==> config.mk <==
export PLATFORM = asap7
export DESIGN_NAME = pwm_timebase
export DESIGN_NICKNAME = d
export VERILOG_FILES = /design/src/rtl/pwm_pkg.sv /design/src/rtl/pwm_shadow_reg.sv /design/src/rtl/pwm_timebase.sv
export SDC_FILE = /design/constraint.sdc
export NUM_CORES = 1
export LEC_CHECK = 0
export CORE_ASPECT_RATIO = 1.2
export CORE_MARGIN = 1.2
export CORE_UTILIZATION = 40
export CORNER = BC
export CTS_BUF_LIST = BUFx4_ASAP7_75t_R BUFx8_ASAP7_75t_R BUFx16f_ASAP7_75t_R
export DETAILED_ROUTE_END_ITERATION = 6
export DONT_BUFFER_PORTS = 1
export PLACE_DENSITY_LB_ADDON = 0.25
export SLEW_MARGIN = 20
export SYNTH_ARGS = -nofsm -noshare
export SYNTH_HDL_FRONTEND = slang
export SYNTH_SLANG_ARGS = --single-unit
==> constraint.sdc <==
# times in ps, capacitances in fF
create_clock -name clk -period 912 [get_ports clk]
set_clock_uncertainty 5 [all_clocks]
set_input_delay 45.6 -clock clk [delete_from_list [all_inputs] [get_ports clk]]
set_output_delay 45.6 -clock clk [all_outputs]
set_load 2 [all_outputs]
==> src/rtl/pwm_pkg.sv <==
`default_nettype none
// ============================================================================
// Module  : pwm_pkg
// Brief   : Shared types, reset configuration and helpers for the PWM timebase.
// Revision: 1.0 - initial release
// ============================================================================
package pwm_pkg;

   localparam int c_pwm_width = 32;

   typedef enum logic [1:0] {
      PWM_UP      = 2'd0,
      PWM_DOWN    = 2'd1,
      PWM_UP_DOWN = 2'd2
   } pwm_mode_e;

   typedef enum logic [1:0] {
      TB_IDLE     = 2'd0,
      TB_RUN_UP   = 2'd1,
      TB_RUN_DOWN = 2'd2
   } tb_state_e;

   typedef struct packed {
      pwm_mode_e              mode;
      logic                   polarity;
      logic [c_pwm_width-1:0] period;
      logic [c_pwm_width-1:0] duty;
      logic [c_pwm_width-1:0] phase;
   } pwm_cfg_t;

   localparam pwm_cfg_t c_cfg_reset = '{
      mode:     PWM_UP,
      polarity: 1'b0,
      period:   '0,
      duty:     '0,
      phase:    '0
   };

   // Highest counter value of a period; periods 0 and 1 collapse to a held 0.
   function automatic logic [c_pwm_width-1:0] pwm_top(input logic [c_pwm_width-1:0] period);
      return (period < c_pwm_width'(2)) ? '0 : period - c_pwm_width'(1);
   endfunction

endpackage
`default_nettype wire

==> src/rtl/pwm_shadow_reg.sv <==
`default_nettype none
// ============================================================================
// Module  : pwm_shadow_reg
// Brief   : Valid/ready shadow register feeding the active PWM configuration.
// Revision: 1.0 - initial release
// ============================================================================
module pwm_shadow_reg
   import pwm_pkg::*;
(
   input  logic     clk,
   input  logic     rst,
   input  logic     i_cfg_valid,
   output logic     o_cfg_ready,
   input  pwm_cfg_t i_cfg,
   input  logic     i_apply_req,
   output pwm_cfg_t o_active,
   output pwm_cfg_t o_next
);

   pwm_cfg_t r_shadow;
   pwm_cfg_t r_active;
   logic     r_full;
   logic     r_clr;
   logic     w_apply;

   // r_clr holds the shadow full for one cycle after a transfer so cfg_ready
   // rises one cycle after the new settings become visible.
   assign w_apply     = i_apply_req && r_full && !r_clr;
   assign o_cfg_ready = !r_full;
   assign o_active    = r_active;
   assign o_next      = w_apply ? r_shadow : r_active;

   always_ff @(posedge clk) begin
      if (rst) begin
         r_shadow <= c_cfg_reset;
         r_active <= c_cfg_reset;
         r_full   <= 1'b0;
         r_clr    <= 1'b0;
      end else begin
         r_clr <= w_apply;
         if (w_apply) begin
            r_active <= r_shadow;
         end
         if (r_clr) begin
            r_full <= 1'b0;
         end else if (i_cfg_valid && !r_full) begin
            r_full   <= 1'b1;
            r_shadow <= i_cfg;
         end
      end
   end

endmodule
`default_nettype wire

==> src/rtl/pwm_timebase.sv <==
`default_nettype none
// ============================================================================
// Module  : pwm_timebase
// Brief   : Shared PWM counter/FSM with period-boundary configuration update.
// Revision: 1.0 - initial release
// ============================================================================
module pwm_timebase
   import pwm_pkg::*;
#(
   parameter int COUNTER_WIDTH = c_pwm_width
) (
   input  logic                     clk,
   input  logic                     rst,
   input  logic                     enable,
   input  logic                     sync_in,
   input  logic                     cfg_valid,
   output logic                     cfg_ready,
   input  logic [1:0]               cfg_mode,
   input  logic                     cfg_polarity,
   input  logic [COUNTER_WIDTH-1:0] cfg_period,
   input  logic [COUNTER_WIDTH-1:0] cfg_duty,
   input  logic [COUNTER_WIDTH-1:0] cfg_phase,
   output logic [COUNTER_WIDTH-1:0] counter,
   output logic [COUNTER_WIDTH-1:0] counter_plus_period,
   output logic [COUNTER_WIDTH-1:0] counter_minus_period,
   output logic                     count_dir,
   output logic                     polarity,
   output logic [COUNTER_WIDTH-1:0] period,
   output logic [COUNTER_WIDTH-1:0] duty,
   output logic [COUNTER_WIDTH-1:0] phase,
   output logic                     period_end
);

   tb_state_e                r_state;
   logic [COUNTER_WIDTH-1:0] r_counter;
   logic                     r_dir;
   logic                     r_pe;

   pwm_mode_e                w_mode_in;
   pwm_cfg_t                 w_cfg_in;
   pwm_cfg_t                 w_act;
   pwm_cfg_t                 w_nxt;
   logic                     w_run;
   logic                     w_degen;
   logic                     w_up_bnd;
   logic                     w_dn_bnd;
   logic                     w_ud_turn;
   logic                     w_restart;
   logic                     w_apply_req;
   logic                     w_bounce;
   tb_state_e                w_rs_state;
   logic [COUNTER_WIDTH-1:0] w_rs_count;
   logic                     w_rs_dir;

   assign w_mode_in = (cfg_mode == 2'd3) ? PWM_UP : pwm_mode_e'(cfg_mode);
   assign w_cfg_in  = '{mode: w_mode_in, polarity: cfg_polarity, period: cfg_period,
                        duty: cfg_duty, phase: cfg_phase};

   pwm_shadow_reg u_shadow (
      .clk         (clk),
      .rst         (rst),
      .i_cfg_valid (cfg_valid),
      .o_cfg_ready (cfg_ready),
      .i_cfg       (w_cfg_in),
      .i_apply_req (w_apply_req),
      .o_active    (w_act),
      .o_next      (w_nxt)
   );

   // Boundaries use the active period; >= lets an out-of-range count self-correct.
   assign w_run     = (r_state != TB_IDLE);
   assign w_degen   = (w_act.period < COUNTER_WIDTH'(2));
   assign w_up_bnd  = w_degen || (r_counter >= pwm_top(w_act.period));
   assign w_dn_bnd  = (r_counter == '0);
   assign w_ud_turn = (w_act.mode == PWM_UP_DOWN) && !w_degen;
   assign w_restart = w_run && enable &&
                      (sync_in ||
                       ((r_state == TB_RUN_UP) && w_up_bnd && !w_ud_turn) ||
                       ((r_state == TB_RUN_DOWN) && w_dn_bnd));
   assign w_apply_req = (r_state == TB_IDLE) || w_restart;
   assign w_bounce  = (r_state == TB_RUN_DOWN) && !sync_in &&
                      (w_act.mode == PWM_UP_DOWN) && (w_nxt.mode == PWM_UP_DOWN) &&
                      (w_nxt.period >= COUNTER_WIDTH'(2));

   // Restart target is taken from the configuration that is active after this edge.
   always_comb begin
      w_rs_state = TB_RUN_UP;
      w_rs_count = '0;
      w_rs_dir   = 1'b1;
      if (w_nxt.mode == PWM_DOWN) begin
         w_rs_state = TB_RUN_DOWN;
         w_rs_count = pwm_top(w_nxt.period);
         w_rs_dir   = 1'b0;
      end else if (w_bounce) begin
         w_rs_count = COUNTER_WIDTH'(1);
      end
   end

   always_ff @(posedge clk) begin
      if (rst || !enable) begin
         r_state   <= TB_IDLE;
         r_counter <= '0;
         r_dir     <= 1'b1;
         r_pe      <= 1'b0;
      end else begin
         r_pe <= 1'b0;
         case (r_state)
            TB_IDLE: begin
               r_state   <= w_rs_state;
               r_counter <= w_rs_count;
               r_dir     <= w_rs_dir;
            end
            TB_RUN_UP, TB_RUN_DOWN: begin
               if (w_restart) begin
                  r_state   <= w_rs_state;
                  r_counter <= w_rs_count;
                  r_dir     <= w_rs_dir;
                  r_pe      <= 1'b1;
               end else if ((r_state == TB_RUN_UP) && w_up_bnd) begin
                  r_state   <= TB_RUN_DOWN;
                  r_counter <= w_act.period - COUNTER_WIDTH'(2);
                  r_dir     <= 1'b0;
               end else if (r_state == TB_RUN_UP) begin
                  r_counter <= r_counter + COUNTER_WIDTH'(1);
               end else begin
                  r_counter <= r_counter - COUNTER_WIDTH'(1);
               end
            end
            default: begin
               r_state   <= TB_IDLE;
               r_counter <= '0;
               r_dir     <= 1'b1;
            end
         endcase
      end
   end

   assign counter              = r_counter;
   assign counter_plus_period  = r_counter + w_act.period;
   assign counter_minus_period = r_counter - w_act.period;
   assign count_dir            = r_dir;
   assign period_end           = r_pe;
   assign polarity             = w_act.polarity;
   assign period               = w_act.period;
   assign duty                 = w_act.duty;
   assign phase                = w_act.phase;

endmodule
`default_nettype wire

==> run_results.csv, run 1 <==
group,metric,value,unit
critical_path,crit_slowest_cell,"DFFHQNx1",
synth,syn_avg_cell_area,0.1209,sq um
floorplan,start_util,40.61,%
critical_path,slowest_delay,86,ps
sta,finalHoldViolCount,0,
flow_run,maxCapViolCount,0,
global_routing,gr-usage-all-layers,10.29,%
global_routing,grt.overflow.total,0,
sta,setup_viol,0,
cts,cts_root_buf,"BUFx8",
sta,slew_violations,0,
synth,synth-seq-cells,236,
run_status,outcome,"finished, final reports clean",
synth,yosysTopAreaCell,"DFFHQNx1",
critical_path,start_kind,"flop",
power_and_ir_drop,totalPowerFinal,0.001963,W
global_routing,grt_pass1_wl,11.17,mm
floorplan,dieWidth,26.77,um
cts,htree_levels,1,
critical_path,worstPathRequired,861,ps
critical_path,crit_top_cell,"MAJx2",
cts,clk_pin_slew,16,ps
floorplan,die_area,847.2,sq um
synth,synth_cells,2358,
synth,synth_top_area_share,24.14,%
floorplan,ioPinCount,300,
sta,timing.fmax,1.208,GHz
synth,ys_types,50,
cts,postCtsSetupRepairBufs,0,
cells_and_area,antennaDiodeCount,0,
cells_and_area,final_area,290.7,sq um
global_routing,grt_max_degree,146,
synth,synthArstFlopShare,0,%
drt,firstDrtPassIters,7,
sta,fin_crit_sh,90.76,%
synth,ys.flop_type,"DFFHQNx1",
critical_path,ff2ff_setup_slack,180,ps
drt,drc,0,
critical_path,worstSetupPathType,"reg2out",
floorplan,row_count,107,
floorplan,die_y,31.65,um
cts,clock_sinks,236,
drt,ant_nets,0,
sta,finalCriticalPeriod,827.8,ps
placed_design,placed_area,269.9,sq um
cells_and_area,syn_to_final_growth,1.959,%
sta,rsz0062_at_grt,"false",
drt,via_per_inst,8.665,
cts,insertion_delay,64,ps
placed_design,gp_congestion,0.5935,
synth,syn_nets,2470,
cts,numCtsBuffers,14,
drt,wl_per_cell,3.044,um
critical_path,cp.arrival,777,ps
drt,vias,21700,
critical_path,worstPathMaxFanout,17,
worst_hold_path,hp-class,"in2reg",
sta,slew-limit-headroom,34.71,%
cts,ctsLongestPathBuffers,3,
cts,cts_tree,"built",
placed_design,hpwl,5.706,mm
synth,yosysWarnings,1,
floorplan,core,702.0,sq um
cts,ctsResizeCount,0,
synth,netlist_area,285.1,sq um
cells_and_area,fin_nets,2394,
power_and_ir_drop,ir_drop,1.682,mV
cells_and_area,post_route_cells_drive_above_1_share,41.70,%
placed_design,io_buffers,0,
power_and_ir_drop,power_density,6752,nW/um^2
synth,yosys-top-cells-area,"DFFHQNx1 (24%), XNOR2x2 (9.3%), OA211x2 (8.3%)",
critical_path,endpoint_kind,"output port",
sta,fin_setup_tns,0,ps
drt,drtIter0Drc,725,
sta,worst_pin_slew,208.9,ps
power_and_ir_drop,power.leakage,202.7,nW
global_routing,grt_pass1_vias,19330,
drt,wl,7.622,mm
synth,ys_seq_area_share,24.14,%
state kept, by name (all words and copies together), names as in the netlist:
register and count:
period_end 1, count_dir 1, u_shadow.o_active 99, r_state 2
counter 32, u_shadow.r_clr 1, u_shadow.r_full 1, u_shadow.r_shadow 99
cell usage in the layout, fill, tap and decap left out, types with 40 or more instances in the layout:
cell type	synthesis	layout
AND2x2	104	104
AND3x1	135	135
AND4x1	43	43
AO21x1	126	126
AO32x1	40	40
BUFx2	276	195
DFFHQNx1	236	236
INVx1	181	180
MAJx2	46	46
NAND2x1	224	224
NOR2x1	53	53
OA211x2	202	202
OA21x2	75	75
OR3x1	69	69
XNOR2x2	166	166
kinds of logic (layout without fill, tap and decap cells):
group	after synthesis	after routing	synth area share, %
AOI/OAI and AO/OA	630	630	26.09
xor gates and xnor gates	209	209	11.78
adders and majority gates	54	54	2.690
buffers and inverters	479	411	10.74
DFF	236	236	24.14
and+or+nand+nor	750	750	24.56
layout make-up:
cell class	instances	area [sq um]
fillers	3464	411.3
inverters	181	7.932
repair buffers	206	15.70
flip-flops and latches	236	68.82
clock inverters	7	1.196
multi-input cells	1643	185.8
well taps	214	6.240
clock buffers	17	5.016
what timing repair did:
action / in CTS / in global routing
endpoints found under the hold margin: 119 / 1
hold buffers: 194 / 1
endpoints found under the setup margin: 0 / 0
metal layers:
layer  routed length [um]  vias to the layer above  share of wire [%]  GRT usage (%)
M1                      -                     8029                  -              -
M2                   2712                    11900                 36          21.95
M3                   3679                     1527                 48          21.32
M4                    942                      234                 12          4.352
M5                    282                        4                3.7          2.321
M6                      4                        0              0.052              0
M7                      0                        -                  0              0
worst paths after layout:
kind,from,endpoint,depth (start not counted)
worst max-delay path,u_shadow.o_active[64],counter_minus_period[31],28
worst min-delay path,cfg_period[4],u_shadow.r_shadow[68],2
worst max register to register,u_shadow.o_active[69],u_shadow.o_active[15],16
worst min register to register,u_shadow.r_shadow[95],u_shadow.o_active[95],1
synth_stat cells, types with 30 or more instances:
library cell	number
BUFx2	276
OR2x2	38
AND4x1	43
AND3x1	135
OR4x1	30
OA21x2	75
AO221x1	37
XOR2x2	39
MAJx2	46
DFFHQNx1	236
AND2x2	104
INVx1	181
OA211x2	202
OR3x1	69
AO32x1	40
AOI21x1	34
OAI21x1	32
NAND2x1	224
NOR2x1	53
AO21x1	126
XNOR2x2	166
through the flow:
step,hold slack (ps),setup slack (ps),util (%),std cells
finish,2.003,84.25,41.41,2504
global route,0.1056,54.44,41.41,2504
CTS,0.2023,81.60,41.35,2502
detailed placement,45.04,152.8,38.45,2284
global placement,42.83,158.2,38.43,2283
floorplan,40.06,242.9,-,2358
worst max-delay path, delay by kind of cell, from the launching register on:
family                   cells  cell delay, ps
AO/OA/AOI/OAI                8             181
XOR/XNOR                     1              28
adder cells (fa/ha/maj)     11             235
buffers and inverters        5             100
flip-flops                   1              86
AND/OR/NAND/NOR              3              75
power breakdown:
part           internal (W)  total (W)  switching, W  leakage, nW
Clock              0.000162   0.000316      0.000154         5.71
Sequential         0.000460   0.000542     0.0000814         38.3
Combinational      0.000587    0.00111      0.000518          159
Note: power is estimated with default switching activity, not from simulation.
==> run 2: changes to the inputs <==
Settings changed: CORE_UTILIZATION 40 to 70, TNS_END_PERCENT set to 50.
Clock period 912 ps to 1050 ps, I/O delays scaled along.
==> run_results.csv, run 2 (synthesized netlist as in run 1, its figures left out) <==
group,metric,value,unit
sta,timing.fmax,1.203,GHz
cts,insertion_delay,65,ps
critical_path,r2r_cells,19,
power_and_ir_drop,ir_drop,1.944,mV
global_routing,use_m3,31.60,%
cells_and_area,utilization,70.01,%
floorplan,ioPinCount,300,
critical_path,startpoint,"u_shadow.o_active[64]",
cts,clk_pin_slew,26,ps
flow_run,maxCapViolCount,0,
sta,rsz0062_at_grt,"false",
critical_path,cp.arrival,774,ps
placed_design,place_ws,294.8,ps
cts,htree_levels,1,
critical_path,worstPathMaxFanout,17,
floorplan,row_count,81,
power_and_ir_drop,totalPowerFinal,0.001652,W
drt,ant_nets,0,
critical_path,crit_slowest_cell,"DFFHQNx1",
drt,drtIter0Drc,776,
cts,ctsLongestPathBuffers,3,
cells_and_area,nFillCells,1921,
sta,worst_pin_slew,222.0,ps
sta,setup_slack,218.8,ps
sta,fin_crit_sh,79.17,%
drt,wl,6.808,mm
floorplan,start_util,71.01,%
cells_and_area,antennaDiodeCount,0,
placed_design,dp.cells,2232,
global_routing,grt_max_degree,111,
floorplan,core,401.5,sq um
critical_path,crit_top_cell,"MAJx2",
global_routing,grt_pass1_vias,18780,
drt,drc,0,
cells_and_area,layout_commonest_cell,"DFFHQNx1",
cts,cts_tree,"built",
cts,cts_root_buf,"BUFx8",
sta,finalCriticalPeriod,831.3,ps
sta,setup_viol,0,
placed_design,gp_congestion,0.6355,
global_routing,grt_use_m2,32.78,%
floorplan,dieWidth,20.82,um
cells_and_area,post_route_cells_drive_above_1_share,39.21,%
critical_path,r2r-end,"counter[14]",
sta,fin_setup_tns,0,ps
drt,via_per_inst,9.120,
placed_design,io_buffers,0,
power_and_ir_drop,power.leakage,196.7,nW
floorplan,die_y,24.51,um
critical_path,start_kind,"flop",
global_routing,grt_pass1_wl,10.17,mm
critical_path,endpoint_kind,"output port",
global_routing,gr-usage-m4,6.327,%
cts,postCtsSetupRepairBufs,0,
worst_hold_path,hp-class,"in2reg",
global_routing,busiest_layer,"M2",
cells_and_area,layout_common_cells,"DFFHQNx1 (236), NAND2x1 (224), OA211x2 (202)",
placed_design,hpwl,5.012,mm
run_status,outcome,"finished, final reports clean",
power_and_ir_drop,power_density,5878,nW/um^2
cells_and_area,instances_no_fill,2358,
drt,firstDrtPassIters,6,
cts,numCtsBuffers,12,
critical_path,endpoint,"counter_minus_period[31]",
sta,slew_violations,0,
critical_path,worstSetupPathType,"reg2out",
critical_path,slowest_delay,86,ps
global_routing,grt.overflow.total,0,
sta,slew-limit-headroom,30.61,%
global_routing,gr-usage-all-layers,15.15,%
cts,clock_sinks,236,
sta,finalHoldViolCount,0,
cells_and_area,syn_to_final_growth,-1.406,%
cells_and_area,fin_nets,2302,
critical_path,worstPathRequired,993,ps
critical_path,ff2ff_setup_slack,324,ps
critical_path,r2r_start,"u_shadow.o_active[64]",
drt,wl_per_cell,2.887,um
worst_hold_path,hold_start,"cfg_period[16]",
drt,vias,21510,
floorplan,die_area,510.3,sq um
## run 2: cell types whose count changed in the layout (fill, tap and decap cells not counted)
| cell | previous run | this run |
|---|---|---|
| CKINVDCx14 | 1 | 0 |
| BUFx2 | 195 | 106 |
| INVx3 | 1 | 0 |
| BUFx16f | 15 | 12 |
| INVx6 | 2 | 0 |
| INVx5 | 1 | 3 |
| BUFx3 | 5 | 7 |
| BUFx6f | 5 | 3 |
## run 2: layout make-up
class                      instances  area (sq um)  share of cell area, %
inverter                         181         7.932                  2.822
clock buffer                      15         4.374                  1.556
clock inverter                     5        0.6853                 0.2438
multi-input combinational       1643         185.8                  66.09
timing repair buffer             116         8.777                  3.122
tap                              162         4.724                  1.681
sequential                       236         68.82                  24.48
## run 2: worst min path at each step
stage | endpoint | slack, ps | cells past startpoint
detailed placement | u_shadow.o_active[68] | 48 | 2
floorplan | u_shadow.o_active[95] | 41 | 1
CTS | u_shadow.r_shadow[97] | 2 | 3
global placement | u_shadow.r_shadow[97] | 47 | 2
global route | u_shadow.r_shadow[80] | 0.06 | 2
finish | u_shadow.r_shadow[80] | 0.7 | 2
## run 2: per-layer routing
layer | wire, um | part of all wire (%) | vias to the layer above
M1 | - | - | 7843
M2 | 2212 | 32 | 11480
M3 | 3314 | 49 | 1946
M4 | 1058 | 16 | 239
M5 | 222 | 3.3 | 2
M6 | 0 | 0 | 0
M7 | 0 | 0 | -
## run 2: report_power, final
group          switching [W]  internal [W]  leakage [nW]
Sequential         0.0000703      0.000399          38.3
Clock               0.000121      0.000121          4.74
Combinational       0.000442      0.000499           154
Total               0.000634       0.00102           197
## run 2: repair_timing
action                     in CTS  in global routing
hold buffers                   97                  9
setup endpoints to repair       0                  0
gates resized for setup         0                  0
hold endpoints to repair      117                  9
## run 2: worst max-delay path, delay by kind of cell, from the launching register on
kind	cells	cell delay [ps]
fa+ha+maj	11	234
compound gates	8	181
buf+inv	5	101
flops	1	86
simple gates	3	73
xor+xnor	1	28
## run 2: stage by stage
| step | hold WS, ps | instance area (sq um) |
|---|---|---|
| after floorplan | 40.93 | 285.1 |
| after global placement | 47.39 | 268.2 |
| after detailed placement | 47.84 | 268.3 |
| after CTS | 1.802 | 280.4 |
| after global routing | 0.05905 | 281.1 |
| final | 0.7483 | 281.1 |
==> run 3: changes to the inputs <==
Settings changed: CORE_UTILIZATION 70 to 59.
Clock period 1050 ps to 690 ps, I/O delays scaled along.
==> run_results.csv, run 3 (synthesized netlist as in run 1, its figures left out) <==
group,metric,value,unit
critical_path,crit_top_cell,"MAJx2",
sta,hold_ws,-0.4847,ps
cts,clk_pin_slew,17,ps
sta,slew_violations,0,
cts,htree_levels,1,
critical_path,worstPathRequired,651,ps
drt,ant_nets,0,
drt,wl_m4,1.077,mm
flow_run,maxCapViolCount,0,
drt,wl_m2,2.520,mm
placed_design,placed_area,272.1,sq um
cts,numCtsBuffers,13,
drt,drc,0,
sta,setup_slack,-15.33,ps
drt,vias,22640,
drt,via_per_inst,8.689,
cells_and_area,post_route_cells_drive_above_1_share,45.08,%
cells_and_area,nFillCells,2341,
floorplan,ioPinCount,300,
worst_hold_path,hp-class,"in2reg",
sta,rsz0062_at_grt,"true",
cells_and_area,fin_nets,2536,
cells_and_area,syn_to_final_growth,5.078,%
cts,cts_root_buf,"BUFx8",
floorplan,row_count,88,
drt,drtIter0Drc,585,
critical_path,endpoint_kind,"output port",
placed_design,gp_congestion,0.5875,
cells_and_area,layout_common_cells,"BUFx2 (290), DFFHQNx1 (236), NAND2x1 (223)",
drt,firstDrtPassIters,5,
run_status,violations,"hold timing, setup timing",
critical_path,worstPathMaxFanout,4,
critical_path,worstSetupPathType,"reg2out",
cells_and_area,instances_no_fill,2605,
floorplan,die_y,26.48,um
floorplan,dieWidth,22.47,um
critical_path,start_kind,"flop",
cells_and_area,multiInputGateArea,185.9,sq um
placed_design,io_buffers,0,
floorplan,die_area,594.9,sq um
critical_path,crit_slowest_cell,"DFFHQNx1",
run_status,outcome,"finished, violations left",
global_routing,grt_max_degree,108,
sta,timing.fmax,1.418,GHz
floorplan,start_util,60.06,%
cells_and_area,final_area,299.6,sq um
power_and_ir_drop,ir_drop,2.968,mV
cts,insertion_delay,63,ps
placed_design,place_ws,33.28,ps
sta,slew-limit-headroom,35.25,%
placed_design,dp.cells,2285,
global_routing,grt_pass1_vias,20130,
placed_design,hpwl,5.361,mm
drt,wl_per_cell,2.887,um
global_routing,gr-usage-all-layers,14.30,%
sta,finalHoldViolCount,2,
sta,setup_viol,4,
sta,fin_crit_sh,102.2,%
power_and_ir_drop,power_density,8645,nW/um^2
cts,cts_tree,"built",
global_routing,grt.overflow.total,0,
cts,clock_sinks,236,
power_and_ir_drop,power.leakage,211.0,nW
cells_and_area,seq_area,68.82,sq um
global_routing,grt_pass1_wl,11.13,mm
drt,wl,7.521,mm
sta,worst_pin_slew,207.2,ps
critical_path,slowest_delay,40,ps
floorplan,core,474.7,sq um
cells_and_area,antennaDiodeCount,0,
sta,finalCriticalPeriod,705.3,ps
critical_path,cp.arrival,666,ps
cells_and_area,layout_commonest_cell,"BUFx2",
cts,ctsLongestPathBuffers,3,
drt,wl_m3,3.720,mm
[run 3: routing by layer]
| metal | up-vias | GRT usage (%) | share of wire [%] |
|---|---|---|---|
| M2 | 12170 | 31.56 | 34 |
| M1 | 8308 | - | - |
| M5 | 2 | 2.624 | 2.7 |
| M4 | 206 | 5.177 | 14 |
| M7 | - | 0 | 0 |
| M6 | 0 | 0 | 0 |
| M3 | 1954 | 29.92 | 49 |
[run 3: final timing paths]
path	slack, ps	depth (start not counted)	endpoint	start
worst max-delay path	-15	28	counter_minus_period[31]	u_shadow.o_active[64]
worst min-delay path	-0.5	3	u_shadow.r_shadow[92]	cfg_period[28]
worst max register to register	48	18	counter[16]	u_shadow.o_active[70]
worst min register to register	40	1	u_shadow.o_active[95]	u_shadow.r_shadow[95]
[run 3: cell type report]
| class | instances | area share [%] |
|---|---|---|
| clock buffers | 17 | 1.479 |
| clock inverters | 3 | 0.3358 |
| inverters | 181 | 2.647 |
| multi-input cells | 1643 | 62.04 |
| flip-flops and latches | 236 | 22.97 |
| well taps | 176 | 1.713 |
| repair buffers | 349 | 8.818 |
[run 3: power breakdown]
group | leakage (nW) | internal (W) | switching [W]
Clock | 4.88 | 0.000186 | 0.000192
Sequential | 38.3 | 0.000608 | 0.0000703
Combinational | 168 | 0.000804 | 0.000730
[run 3: worst max-delay path, delay by kind of cell (launching register included)]
family,cells,cell delay (ps)
DFF,1,40
buffers and inverters,5,69
xor gates and xnor gates,1,27
and+or+nand+nor,3,59
AOI/OAI and AO/OA,8,180
adders and majority gates,11,225
[run 3: per-stage QoR]
step / total power (W) / util, % / TNS, ps
2_1_floorplan: 0.002054 / - / 0
3_3_place_gp: 0.002136 / 57.31 / 0
3_5_place_dp: 0.002144 / 57.31 / 0
4_1_cts: 0.002569 / 62.95 / -50.20
5_1_grt: 0.002651 / 63.11 / -122.2
6_report: 0.002590 / 63.11 / -42.19
[run 3: timing repair]
item | CTS | global route
pin swaps | 14 | 8
setup buffers | 7 | 3
gates resized for setup | 1 | 0
endpoints found under the hold margin | 123 | 7
endpoints found under the setup margin | 4 | 4
hold buffers | 283 | 7
